**config.mk**
```make
export PLATFORM = asap7
export DESIGN_NAME = sm_add_arbiter
export DESIGN_NICKNAME = d
export VERILOG_FILES = /design/src/rtl/sm_add_arbiter.sv
export SDC_FILE = /design/constraint.sdc
export NUM_CORES = 1
export LEC_CHECK = 0
export ABC_AREA = 1
export BUFFER_PORTS_ARGS = -buffer_cell BUFx4_ASAP7_75t_R
export CORE_ASPECT_RATIO = 0.7
export CORE_MARGIN = 1.2
export CORE_UTILIZATION = 53
export CORNER = BC
export DETAILED_ROUTE_END_ITERATION = 8
export PLACE_DENSITY = 0.82
export SETUP_SLACK_MARGIN = 20.0
export SLEW_MARGIN = 10
export SYNTH_ARGS = -nofsm -noshare
export SYNTH_HDL_FRONTEND = slang
export SYNTH_SLANG_ARGS = --single-unit
```
**constraint.sdc**
```tcl
# times in ps, capacitances in fF
create_clock -name clk_i -period 300 [get_ports clk_i]
set_input_delay 45 -clock clk_i [delete_from_list [all_inputs] [get_ports clk_i]]
set_output_delay 45 -clock clk_i [all_outputs]
set_load 10 [all_outputs]
```
**src/rtl/sm_add_arbiter.sv**
```systemverilog
// Round-robin sequencer sharing one sign-magnitude adder among four requesters.
// Operands are held on the adder for ADD_LAT cycles, then the result is returned tagged with its owner.
module sm_add_arbiter #(
  parameter int ADD_LAT = 2
) (
  input  logic        clk_i,
  input  logic        rst_i,
  input  logic [3:0]  req_valid_i,
  input  logic [19:0] req_a_i,
  input  logic [19:0] req_b_i,
  output logic [3:0]  req_ready_o,
  output logic [4:0]  add_a_o,
  output logic [4:0]  add_b_o,
  output logic        add_go_o,
  input  logic [5:0]  add_c_i,
  output logic        res_valid_o,
  input  logic        res_ready_i,
  output logic [5:0]  res_c_o,
  output logic [1:0]  res_id_o,
  output logic        busy_o
);

  localparam logic [1:0] S_IDLE = 2'd0;
  localparam logic [1:0] S_BUSY = 2'd1;
  localparam logic [1:0] S_DONE = 2'd2;
  localparam logic [3:0] LatInit = 4'(ADD_LAT);

  if (ADD_LAT < 1 || ADD_LAT > 15) begin : gBadLat
    $error("sm_add_arbiter: ADD_LAT must be in 1..15");
  end

  logic [1:0] state_q, state_d;
  logic [1:0] rr_ptr_q, rr_ptr_d;
  logic [3:0] cnt_q, cnt_d;
  logic [1:0] op_id_q, op_id_d;
  logic [4:0] add_a_q, add_a_d;
  logic [4:0] add_b_q, add_b_d;
  logic       add_go_q, add_go_d;
  logic       res_valid_q, res_valid_d;
  logic [5:0] res_c_q, res_c_d;
  logic [1:0] res_id_q, res_id_d;

  logic [1:0] grantIdx;
  logic       grantHit;
  logic [1:0] scanIdx;

  // First valid requester at or after the round-robin pointer wins.
  always_comb begin
    grantIdx = 2'd0;
    grantHit = 1'b0;
    scanIdx  = 2'd0;
    for (int k = 0; k < 4; k++) begin
      scanIdx = rr_ptr_q + 2'(k);
      if (!grantHit && req_valid_i[scanIdx]) begin
        grantIdx = scanIdx;
        grantHit = 1'b1;
      end
    end
  end

  assign req_ready_o = (state_q == S_IDLE && grantHit && !rst_i) ? (4'b0001 << grantIdx) : 4'b0000;

  always_comb begin
    state_d     = state_q;
    rr_ptr_d    = rr_ptr_q;
    cnt_d       = cnt_q;
    op_id_d     = op_id_q;
    add_a_d     = add_a_q;
    add_b_d     = add_b_q;
    add_go_d    = 1'b0;
    res_valid_d = res_valid_q;
    res_c_d     = res_c_q;
    res_id_d    = res_id_q;
    case (state_q)
      S_IDLE: begin
        if (grantHit) begin
          add_a_d  = req_a_i[5*grantIdx +: 5];
          add_b_d  = req_b_i[5*grantIdx +: 5];
          op_id_d  = grantIdx;
          cnt_d    = LatInit;
          rr_ptr_d = grantIdx + 2'd1;
          add_go_d = 1'b1;
          state_d  = S_BUSY;
        end
      end
      S_BUSY: begin
        cnt_d = cnt_q - 4'd1;
        if (cnt_q == 4'd1) begin
          res_c_d     = add_c_i;
          res_id_d    = op_id_q;
          res_valid_d = 1'b1;
          state_d     = S_DONE;
        end
      end
      S_DONE: begin
        if (res_ready_i) begin
          res_valid_d = 1'b0;
          state_d     = S_IDLE;
        end
      end
      default: state_d = S_IDLE;
    endcase
  end

  // Reset discards any in-flight operation.
  always_ff @(posedge clk_i) begin
    if (rst_i) begin
      state_q     <= S_IDLE;
      rr_ptr_q    <= 2'd0;
      cnt_q       <= 4'd0;
      op_id_q     <= 2'd0;
      add_a_q     <= 5'd0;
      add_b_q     <= 5'd0;
      add_go_q    <= 1'b0;
      res_valid_q <= 1'b0;
      res_c_q     <= 6'd0;
      res_id_q    <= 2'd0;
    end else begin
      state_q     <= state_d;
      rr_ptr_q    <= rr_ptr_d;
      cnt_q       <= cnt_d;
      op_id_q     <= op_id_d;
      add_a_q     <= add_a_d;
      add_b_q     <= add_b_d;
      add_go_q    <= add_go_d;
      res_valid_q <= res_valid_d;
      res_c_q     <= res_c_d;
      res_id_q    <= res_id_d;
    end
  end

  assign add_a_o     = add_a_q;
  assign add_b_o     = add_b_q;
  assign add_go_o    = add_go_q;
  assign res_valid_o = res_valid_q;
  assign res_c_o     = res_c_q;
  assign res_id_o    = res_id_q;
  assign busy_o      = (state_q != S_IDLE);

endmodule

```
==> run summary, run 1 <==
Status: complete, but fails checks
Failing checks: setup timing
LEAKAGE: 29.90 nW
Initial DRC count: 49
Final setup violation count: 1
Final critical-path share of the clock period: 100.1%
Drt drc: 0
Final Power: 0.001757 W
Startpoint Class: flop
Adder-cell area share of the yosys netlist: 0%
Number of library cell types mapped by synthesis: 27
Mapped Cells: 290
Slew at the pin closest to its max-slew limit: 74.13 ps
CTS tree: built
Die W: 11.80 um
Largest net degree at the start of global routing: 17
Max_slew headroom: 76.84%
Crit path max fanout: 6
Clock Skew: 3.061 ps
Hold Vio Cnt, Final: 0
Core area: 58.01 um^2
Synth top area share: 26.69%
CTS Buf Count: 5
Syn Area/Cell: 0.1130 um^2
Worst min-delay path class: input port to flop
Multi-input combinational cell area: 21.40 um^2
ANT nets after route: 0
Post-synthesis compound-gate area fraction: 32.92%
Vias in the first global route: 2533
Simple-Gate Fraction of Synth Area: 29.05%
Largest family of logic cells by synthesized area: compound AO/OA/AOI/OAI gates
FF+latch area: 8.763 um^2
Crit Path Class: flop to primary output
Placer Congestion: 0.5755
#FFs+latches synth: 30
IO Port Bufs: 77
Detailed Route WL: 741 um
Initial Utilization: 56.50%
GRT Util Overall: 8.721%
Synth area leader: DFFHQNx1
Total inserted antenna cells: 0
Nature of the critical path endpoint: primary output
Crit path DAT: 255 ps
Final Util: 77.51%
Tmin final: 300.4 ps
Xor/xnor share of the synthesized area: 1.023%
Peak VDD IR: 20.79 mV
Slew Limit Fails: 0
Die Area: 105.9 um^2
Final setup margin: -0.4285 ps
Sequential element share of the synthesized area: 26.69%
Clk Latency, worst-skew pair: 37 ps
Ports: 78
Clk slew on worst S/H paths: 23 ps
Final net count: 440
Die Ht: 8.979 um
DRT Pass-1 Iters: 3
Synth-to-Final Area Change: 37.19%
CTS root buffer: BUFx2
Syn_nets: 343
Fmax: 3329 MHz
First-pass GRT wire length: 1187 um
Post-Syn Area: 32.78 um^2
Power per cell area: 39080 nW/um^2
Place WS: 17.54 ps
Synth Warn #: 1
Maxcap violations: 0
Clock sink count: 30
Vias: 2713
Rows: 23
CTS Buffer Depth: 2
Gr ovfl total: 0
Share of layout cells above drive strength 1: 42.78%
CTS H-tree lvls: 2
Post-DP HPWL: 599.7 um
WL/cell: 1.707 um
RSZ-0062 raised after global routing: yes
Worst Path Required: 255 ps
Via density: 6.251
Dominant cells by area after synthesis: DFFHQNx1 27%, AOI21x1 14%, NAND2x1 14%
Fillers: 300
-- placed cells by master, fill, tap and decap left out, types with 16 or more instances in the layout --
cell type  Yosys  routed
BUFx4          0      73
INVx1         41      40
OA21x2        20      20
BUFx3          3      20
AO21x1        16      16
NAND2x1       51      42
OAI21x1       21      21
DFFHQNx1      30      29
NOR2x1        27      24
AOI21x1       39      39
-- path summary, 6_finish.rpt --
check | from | end | slack [ps] | cells after the start
worst max-delay path | rr_ptr_q[0]$_SDFFE_PP0P_ | req_ready_o[0] | -0.4 | 11
worst min-delay path | add_c_i[5] | res_c_o[5]$_SDFFE_PP0P_ | 25 | 2
worst max register to register | rr_ptr_q[0]$_SDFFE_PP0P_ | add_a_o[1]$_SDFFE_PP0P_ | 43 | 14
worst min register to register | res_id_o[1]$_SDFFE_PP0P_ | res_id_o[1]$_SDFFE_PP0P_ | 37 | 1
-- flip-flops by register name (all words and copies together), names as in the netlist --
register     count
add_go_o         1
state_q          2
op_id_q          2
cnt_q            4
res_c_o          6
res_id_o         2
add_a_o          5
rr_ptr_q         2
add_b_o          5
res_valid_o      1
-- power breakdown --
group | internal (W) | leakage, nW | switching, W | total [W]
clock | 0.0000339 | 0.402 | 0.0000557 | 0.0000897
sequential | 0.000239 | 4.89 | 0.0000341 | 0.000273
combinational | 0.000540 | 24.6 | 0.000855 | 0.00139
-- critical path, stage by stage, from the launching register on --
cell and delay, ps:
DFFHQNx1 49, BUFx6f 22, BUFx12f 15, NOR2x2 10, NOR2x2 13, BUFx3 17
NAND2x2 7, OAI21x1 11, NOR2x2 17, BUFx6f 15, AND3x1 19, BUFx6f 17
-- stage by stage --
stage	cell area [um^2]	TNS, ps	instances	hold WS (ps)
after global placement	41.45	0	409	36.12
after detailed placement	41.45	0	409	37.10
after floorplan	32.78	0	290	35.12
after CTS	44.31	0	430	24.38
final	44.96	-0.4285	434	25.14
after global routing	44.96	-29.38	434	22.54
-- routing by layer --
metal	GRT usage [%]	up-vias	routed length, um
M1	-	1119	-
M2	20.77	1389	308
M3	14.98	162	305
M4	3.406	43	81
M5	3.642	0	45
M6	0	0	0
M7	0	-	0
-- area by class of cell --
cell class | instances | share of cell area, %
multi-input cells | 203 | 47.60
repair buffers | 103 | 23.96
flip-flops and latches | 30 | 19.49
inverters | 44 | 4.572
well taps | 46 | 2.983
clock buffers | 6 | 1.070
clock inverters | 2 | 0.3243
-- kinds of logic (layout without fill, tap and decap cells) --
group                  after synthesis  count (layout)
buffers and inverters               57             155
flip-flops                          30              30
AO/OA/AOI/OAI                       99              99
AND/OR/NAND/NOR                    102             102
XOR/XNOR                             2               2
-- Yosys cell counts --
cell	number
NAND2x1	51
INVx1	41
AOI21x1	39
DFFHQNx1	30
NOR2x1	27
OAI21x1	21
OA21x2	20
AO21x1	16
AND2x2	7
BUFx2	6
AND3x1	5
BUFx3	3
NAND2x2	3
NOR2x2	3
OA211x2	3
AND4x1	2
BUFx6f	2
NOR3x1	2
BUFx12f	1
BUFx4f	1
INVx2	1
INVx3	1
INVx4	1
NAND3x1	1
OR2x2	1
XOR2x1	1
XOR2x2	1
-- repair_timing --
action                     in CTS  in global routing
setup endpoints to repair       4                  4
gates cloned                    0                  0
pin swaps                      12                  8
setup buffers                  13                  4
hold buffers                    0                  0
gates resized for setup        25                  7
Note: power is estimated with default switching activity, not from simulation.
==> run 2, diff against run 1 <==
--- a/config.mk
+++ b/config.mk
@@ -13,7 +13,9 @@
 export CORNER = BC
 export DETAILED_ROUTE_END_ITERATION = 8
 export PLACE_DENSITY = 0.82
+export REMOVE_ABC_BUFFERS = 1
 export SETUP_SLACK_MARGIN = 20.0
+export SKIP_CTS_REPAIR_TIMING = 1
 export SLEW_MARGIN = 10
 export SYNTH_ARGS = -nofsm -noshare
 export SYNTH_HDL_FRONTEND = slang
==> run 2 against run 1 <==
  * Critical path type unchanged
  * Worst setup slack better by 3.9 ps
  * Critical path depth increased by 1
  * Wire length rose by 1.8%
  * Clock-buffer cell count is 1 higher
  * Via count up 1.8%
  * Register-to-register slack worse by 13 ps
  * Sequential power fell by 3%
  * Critical endpoint is now req_ready_o[3]
  * Highest routed layer unchanged
  * Clock power is 13% lower
  * Largest cell class unchanged
  * Sequential share of layout area grew 0.069 points
  * The flow now finishes without violations
==> run summary, run 2 (synthesized netlist as in run 1, its figures left out) <==
Post-DP HPWL: 584.5 um (-2.5%)
FF-to-FF Start: rr_ptr_q[0]$_SDFFE_PP0P_
Startpoint Class: flop
Maxcap violations: 0 (unchanged)
Crit path max fanout: 8 (+2)
CTS tree: built
Crit path DAT: 252 ps (-4 ps)
Initial DRC count: 36 (-27%)
First-pass GRT wire length: 1129 um (-4.9%)
WL M2: 291 um (-5.5%)
Commonest cells after routing, fill and taps aside: 73 x BUFx4, 49 x NAND2x1, 40 x INVx1
Worst R2R End: add_a_o[3]$_SDFFE_PP0P_
Placer Congestion: 0.5480 (-4.8%)
Status: complete, no violations
Total inserted antenna cells: 0 (unchanged)
Fmax: 3372 MHz (+1.3%)
RSZ-0062 raised after global routing: yes
Detailed Route WL: 754 um (+1.8%)
Worst setup endpoint: req_ready_o[3]
Final setup violation count: 0 (-1)
Largest net degree at the start of global routing: 19 (+2)
Drt drc: 0 (unchanged)
Vias: 2763 (+1.8%)
Final Instance Area: 44.73 um^2 (-0.52%)
Hold Vio Cnt, Final: 0 (unchanged)
GRT Util Overall: 8.291% (-0.43 points)
Clock Skew: 2.179 ps (-0.8821 ps)
Initial Utilization: 56.50% (unchanged)
IO Port Bufs: 77 (unchanged)
Final critical-path share of the clock period: 98.86% (-1.3 points)
WL/cell: 1.721 um (+0.83%)
Reg2Reg Setup Slack: 30 ps (-13 ps)
Cell Area, Placed: 41.45 um^2 (unchanged)
LEAKAGE: 29.81 nW (-0.30%)
Ports: 78 (unchanged)
Commonest non-fill, non-tap cell in the layout: BUFx4
Die W: 11.80 um (unchanged)
Largest register FFs: 6 (unchanged)
Clock sink count: 30 (unchanged)
Max_slew headroom: 76.15% (-0.68 points)
Setup total negative slack: 0 ps (+0.4285 ps)
Synth-to-Final Area Change: 36.48%
Worst min-delay path class: input port to flop
Worst r2r path cells: 15 (+1)
Vias in the first global route: 2443 (-3.6%)
ANT nets after route: 0 (unchanged)
Clk slew on worst S/H paths: 19 ps (-4 ps)
Share of layout cells above drive strength 1: 41.07% (-1.7 points)
Wire length on M4: 97 um (+20%)
Worst Path Required: 255 ps (about the same)
Gr ovfl total: 0 (unchanged)
Die Area: 105.9 um^2 (unchanged)
Tmin final: 296.6 ps (-3.862 ps)
Wire length on M3: 314 um (+3.0%)
Via density: 6.308 (+0.91%)
Die Ht: 8.979 um (unchanged)
Nature of the critical path endpoint: primary output
Peak VDD IR: 18.77 mV (-9.7%)
Clk Latency, worst-skew pair: 35 ps (-2 ps)
Core area: 58.01 um^2 (unchanged)
Crit Path Class: flop to primary output
CTS H-tree lvls: 2 (unchanged)
Slew Limit Fails: 0 (unchanged)
Rows: 23 (unchanged)
CTS root buffer: BUFx2
DRT Pass-1 Iters: 2 (-1)
Power per cell area: 39130 nW/um^2 (+0.12%)
Worst setup startpoint: rr_ptr_q[0]$_SDFFE_PP0P_
Slew at the pin closest to its max-slew limit: 76.31 ps (+2.180 ps)
Final net count: 445 (+1.1%)
CTS Buf Count: 5 (unchanged)
CTS Buffer Depth: 2 (unchanged)
[run 2: cell count changes in the layout (fill, tap and decap cells not counted), sizes merged]
cell | before | now
BUF | 109 | 114
INV | 46 | 44
NOR2 | 30 | 31
[run 2: through the flow]
| stage | std cells | hold WS [ps] | util, % | worst slack, ps | power, W |
|---|---|---|---|---|---|
| global placement | 409 | 36.29 | 71.45 | 30.86 | 0.001504 |
| global route | 438 | 25.39 | 77.10 | -8.312 | 0.001818 |
| detailed placement | 409 | 37.04 | 71.45 | 26.03 | 0.001513 |
| finish | 438 | 27.63 | 77.10 | 3.434 | 0.001750 |
| floorplan | 277 | 35.12 | - | -68.03 | 0.001276 |
| CTS | 416 | 27.14 | 72.33 | -15.95 | 0.001589 |
[run 2: critical path, cell delays in order (launching register included)]
cell      delay, ps
DFFHQNx1         40
BUFx6f           19
BUFx6f           15
INVx6             8
NAND2x1           8
NAND2x1          16
NAND2x1          12
NAND2x1          16
NOR2x2           11
OAI21x1          18
NOR2x1           14
AND2x2           18
BUFx6f           15
[run 2: worst min path at each step]
stage / from / endpoint / cells past startpoint
2_1_floorplan: res_id_o[1]$_SDFFE_PP0P_ / res_id_o[1]$_SDFFE_PP0P_ / 1
5_1_grt: add_c_i[3] / res_c_o[3]$_SDFFE_PP0P_ / 2
3_3_place_gp: res_id_o[1]$_SDFFE_PP0P_ / res_id_o[1]$_SDFFE_PP0P_ / 1
4_1_cts: add_c_i[3] / res_c_o[3]$_SDFFE_PP0P_ / 2
6_report: add_c_i[3] / res_c_o[3]$_SDFFE_PP0P_ / 2
3_5_place_dp: res_id_o[1]$_SDFFE_PP0P_ / res_id_o[1]$_SDFFE_PP0P_ / 1
[run 2: power by group]
part / switching [W] / leakage, nW / total, W / internal, W
Combinational: 0.000862 / 24.7 / 0.00141 / 0.000545
Clock: 0.0000469 / 0.304 / 0.0000777 / 0.0000309
Sequential: 0.0000273 / 4.85 / 0.000266 / 0.000239
[run 2: layout make-up]
class | count | area, um^2
Timing Repair Buffer | 107 | 11.10
Multi-Input combinational cell | 204 | 20.98
Tap cell | 46 | 1.341
Inverter | 44 | 2.056
Sequential cell | 30 | 8.748
Clock buffer | 7 | 0.5103
Fill cell | 327 | 13.28
[run 2: routing by layer]
layer / GRT usage, % / vias up / share of wire (%)
M5: 3.521 / 0 / 6.6
M6: 0 / 0 / 0
M4: 4.057 / 47 / 13
M7: 0 / - / 0
M3: 13.74 / 164 / 42
M1: - / 1129 / -
M2: 19.55 / 1423 / 39
==> run 3, diff against run 2 <==
--- a/config.mk
+++ b/config.mk
@@ -9,10 +9,11 @@
 export BUFFER_PORTS_ARGS = -buffer_cell BUFx4_ASAP7_75t_R
 export CORE_ASPECT_RATIO = 0.7
 export CORE_MARGIN = 1.2
-export CORE_UTILIZATION = 53
+export CORE_UTILIZATION = 54
 export CORNER = BC
+export CTS_BUF_LIST = BUFx2_ASAP7_75t_R
 export DETAILED_ROUTE_END_ITERATION = 8
-export PLACE_DENSITY = 0.82
+export PLACE_DENSITY = 0.83
 export REMOVE_ABC_BUFFERS = 1
 export SETUP_SLACK_MARGIN = 20.0
 export SKIP_CTS_REPAIR_TIMING = 1
==> run 3 against run 2 <==
  * The flow now finishes with violations (setup timing)
  * Sequential cell count is the same
  * Die area is 1.4% lower
  * Power is 0.73% lower
  * Critical path depth decreased by 1
  * Worst hold slack lost 3.3 ps
  * Non-clock buffer count fell by 1
  * Cell count fell by 0.23%
  * Combinational power about the same
  * Clock skew up 2.1 ps
  * Largest cell class unchanged
==> run summary, run 3 (synthesized netlist as in run 1, its figures left out) <==
Die W: 11.71 um (-0.75%)
Largest net degree at the start of global routing: 18 (-1)
Gr ovfl total: 0 (unchanged)
Internal Pwr Total: 0.0008042 W (-1.3%)
CTS tree: built
Clk slew on worst S/H paths: 25 ps (+6 ps)
Slew at the pin closest to its max-slew limit: 72.94 ps (-3.364 ps)
Vias in the first global route: 2375 (-2.8%)
Worst min-delay path class: input port to flop
Initial Utilization: 57.16% (+0.66 points)
IO Port Bufs: 77 (unchanged)
Final critical-path share of the clock period: 101.5% (+2.6 points)
Sw Pwr: 0.0009334 W (-0.27%)
CTS root buffer: BUFx2
Placer Congestion: 0.5705 (+4.1%)
Peak VDD IR: 19.08 mV (+1.7%)
Power per cell area: 39260 nW/um^2 (+0.32%)
CTS Buffer Depth: 2 (unchanged)
Layout Cells excl Fill: 437 (-0.23%)
Core area: 57.34 um^2 (-1.2%)
Startpoint Class: flop
Worst setup startpoint: rr_ptr_q[0]$_SDFFE_PP0P_
Commonest cells after routing, fill and taps aside: 73 x BUFx4, 49 x NAND2x1, 41 x INVx1
DRT Pass-1 Iters: 2 (unchanged)
Final Power: 0.001738 W (-0.73%)
ANT nets after route: 0 (unchanged)
GRT Util Overall: 8.225% (-0.066 points)
Nature of the critical path endpoint: primary output
Synth-to-Final Area Change: 35.05%
Detailed Route WL: 713 um (-5.4%)
Failing checks: setup timing
First-pass GRT wire length: 1113 um (-1.4%)
Hold Vio Cnt, Final: 0 (unchanged)
Logic pwr share: 79.7% (-0.7 points)
Initial DRC count: 93 (+160%)
RSZ-0062 raised after global routing: yes
Clk Latency, worst-skew pair: 38 ps (+3 ps)
FF-to-FF Start: rr_ptr_q[0]$_SDFFE_PP0P_
Worst Path Required: 255 ps (about the same)
Min-Delay Path Depth: 2 (unchanged)
Final setup margin: -4.516 ps (-7.950 ps)
Commonest non-fill, non-tap cell in the layout: BUFx4
LEAKAGE: 28.93 nW (-3.0%)
Sequential power share: 15.5% (+0.3 points)
Slew Limit Fails: 0 (unchanged)
Drt drc: 0 (unchanged)
Fillers: 294 (-10%)
Placed insts: 409 (unchanged)
Largest register FFs: 6 (unchanged)
Clock sink count: 30 (unchanged)
Clock power frac: 4.8% (+0.4 points)
Tmin final: 304.5 ps (+7.949 ps)
Status: complete, but fails checks
Hold wc startpoint: add_c_i[3]
Rows: 23 (unchanged)
Share of layout cells above drive strength 1: 40.92% (-0.15 points)
Switching Share: 53.72% (+0.25 points)
Final Util: 77.19% (+0.088 points)
Vias: 2701 (-2.2%)
Fmax: 3284 MHz (-2.6%)
Setup total negative slack: -8.654 ps (-8.654 ps)
CTS Buf Count: 5 (unchanged)
Clock Skew: 4.263 ps (+2.083 ps)
WL/cell: 1.632 um (-5.2%)
Die Ht: 8.918 um (-0.68%)
Via density: 6.181 (-2.0%)
Post-DP HPWL: 583.8 um (-0.12%)
Crit path DAT: 260 ps (+8 ps)
Maxcap violations: 0 (unchanged)
FF+latch area: 8.763 um^2 (+0.17%)
Total inserted antenna cells: 0 (unchanged)
Worst r2r path cells: 15 (unchanged)
Crit path max fanout: 7 (-1)
Max_slew headroom: 77.21% (+1.1 points)
Crit Path Class: flop to primary output
Ports: 78 (unchanged)
Final net count: 443 (-0.45%)
Final setup violation count: 2 (+2)
Die Area: 104.4 um^2 (-1.4%)
CTS H-tree lvls: 2 (unchanged)
Multi-input combinational cell area: 20.88 um^2 (-0.49%)
[run 3: final cells by class]
type / count / area share (%)
clock buffer: 5 / 0.8235
clock inverter: 3 / 0.4611
inverter: 44 / 4.578
multi-input combinational: 203 / 47.17
sequential: 30 / 19.80
tap: 46 / 3.030
timing repair buffer: 106 / 24.14
[run 3: final timing paths]
kind,to,slack [ps]
worst max register to register,add_a_o[2]$_SDFFE_PP0P_,33
worst min-delay path,res_c_o[3]$_SDFFE_PP0P_,24
worst max-delay path,req_ready_o[2],-5
worst min register to register,res_id_o[1]$_SDFFE_PP0P_,37
[run 3: power groups by stage]
stage / registers (W) / clock network (W) / logic [W]
floorplan: 0.000289 / 0 / 0.000987
global placement: 0.000275 / 0 / 0.00123
detailed placement: 0.000275 / 0 / 0.00124
CTS: 0.000268 / 0.0000845 / 0.00124
global route: 0.000272 / 0.0000899 / 0.00144
finish: 0.000270 / 0.0000840 / 0.00138
[run 3: metrics by stage]
stage	setup WS (ps)	hold WS, ps	instance area, um^2
after floorplan	-68.03	35.12	31.41
after global placement	24.72	36.06	41.45
after detailed placement	22.40	37.18	41.45
after CTS	-20.71	24.40	42.02
after global routing	-13.68	22.18	44.26
final	-4.516	24.33	44.26
[run 3: routing by layer]
layer / vias to the layer above / track usage [%] / wire length [um]
M7: - / 0 / 0
M6: 0 / 0 / 0
M5: 0 / 3.643 / 46
M4: 47 / 3.597 / 81
M3: 165 / 13.04 / 295
M2: 1365 / 20.28 / 290
M1: 1124 / - / -
[run 3: critical path, cell delays in order, from the launching register on]
cell	delay, ps
DFFHQNx1	45
BUFx3	21
BUFx3	15
NAND2x1	7
NAND2x1	16
NAND2x1	11
NAND2x1	16
NOR2x2	11
OAI21x1	19
BUFx3	18
AND3x1	21
BUFx6f	18
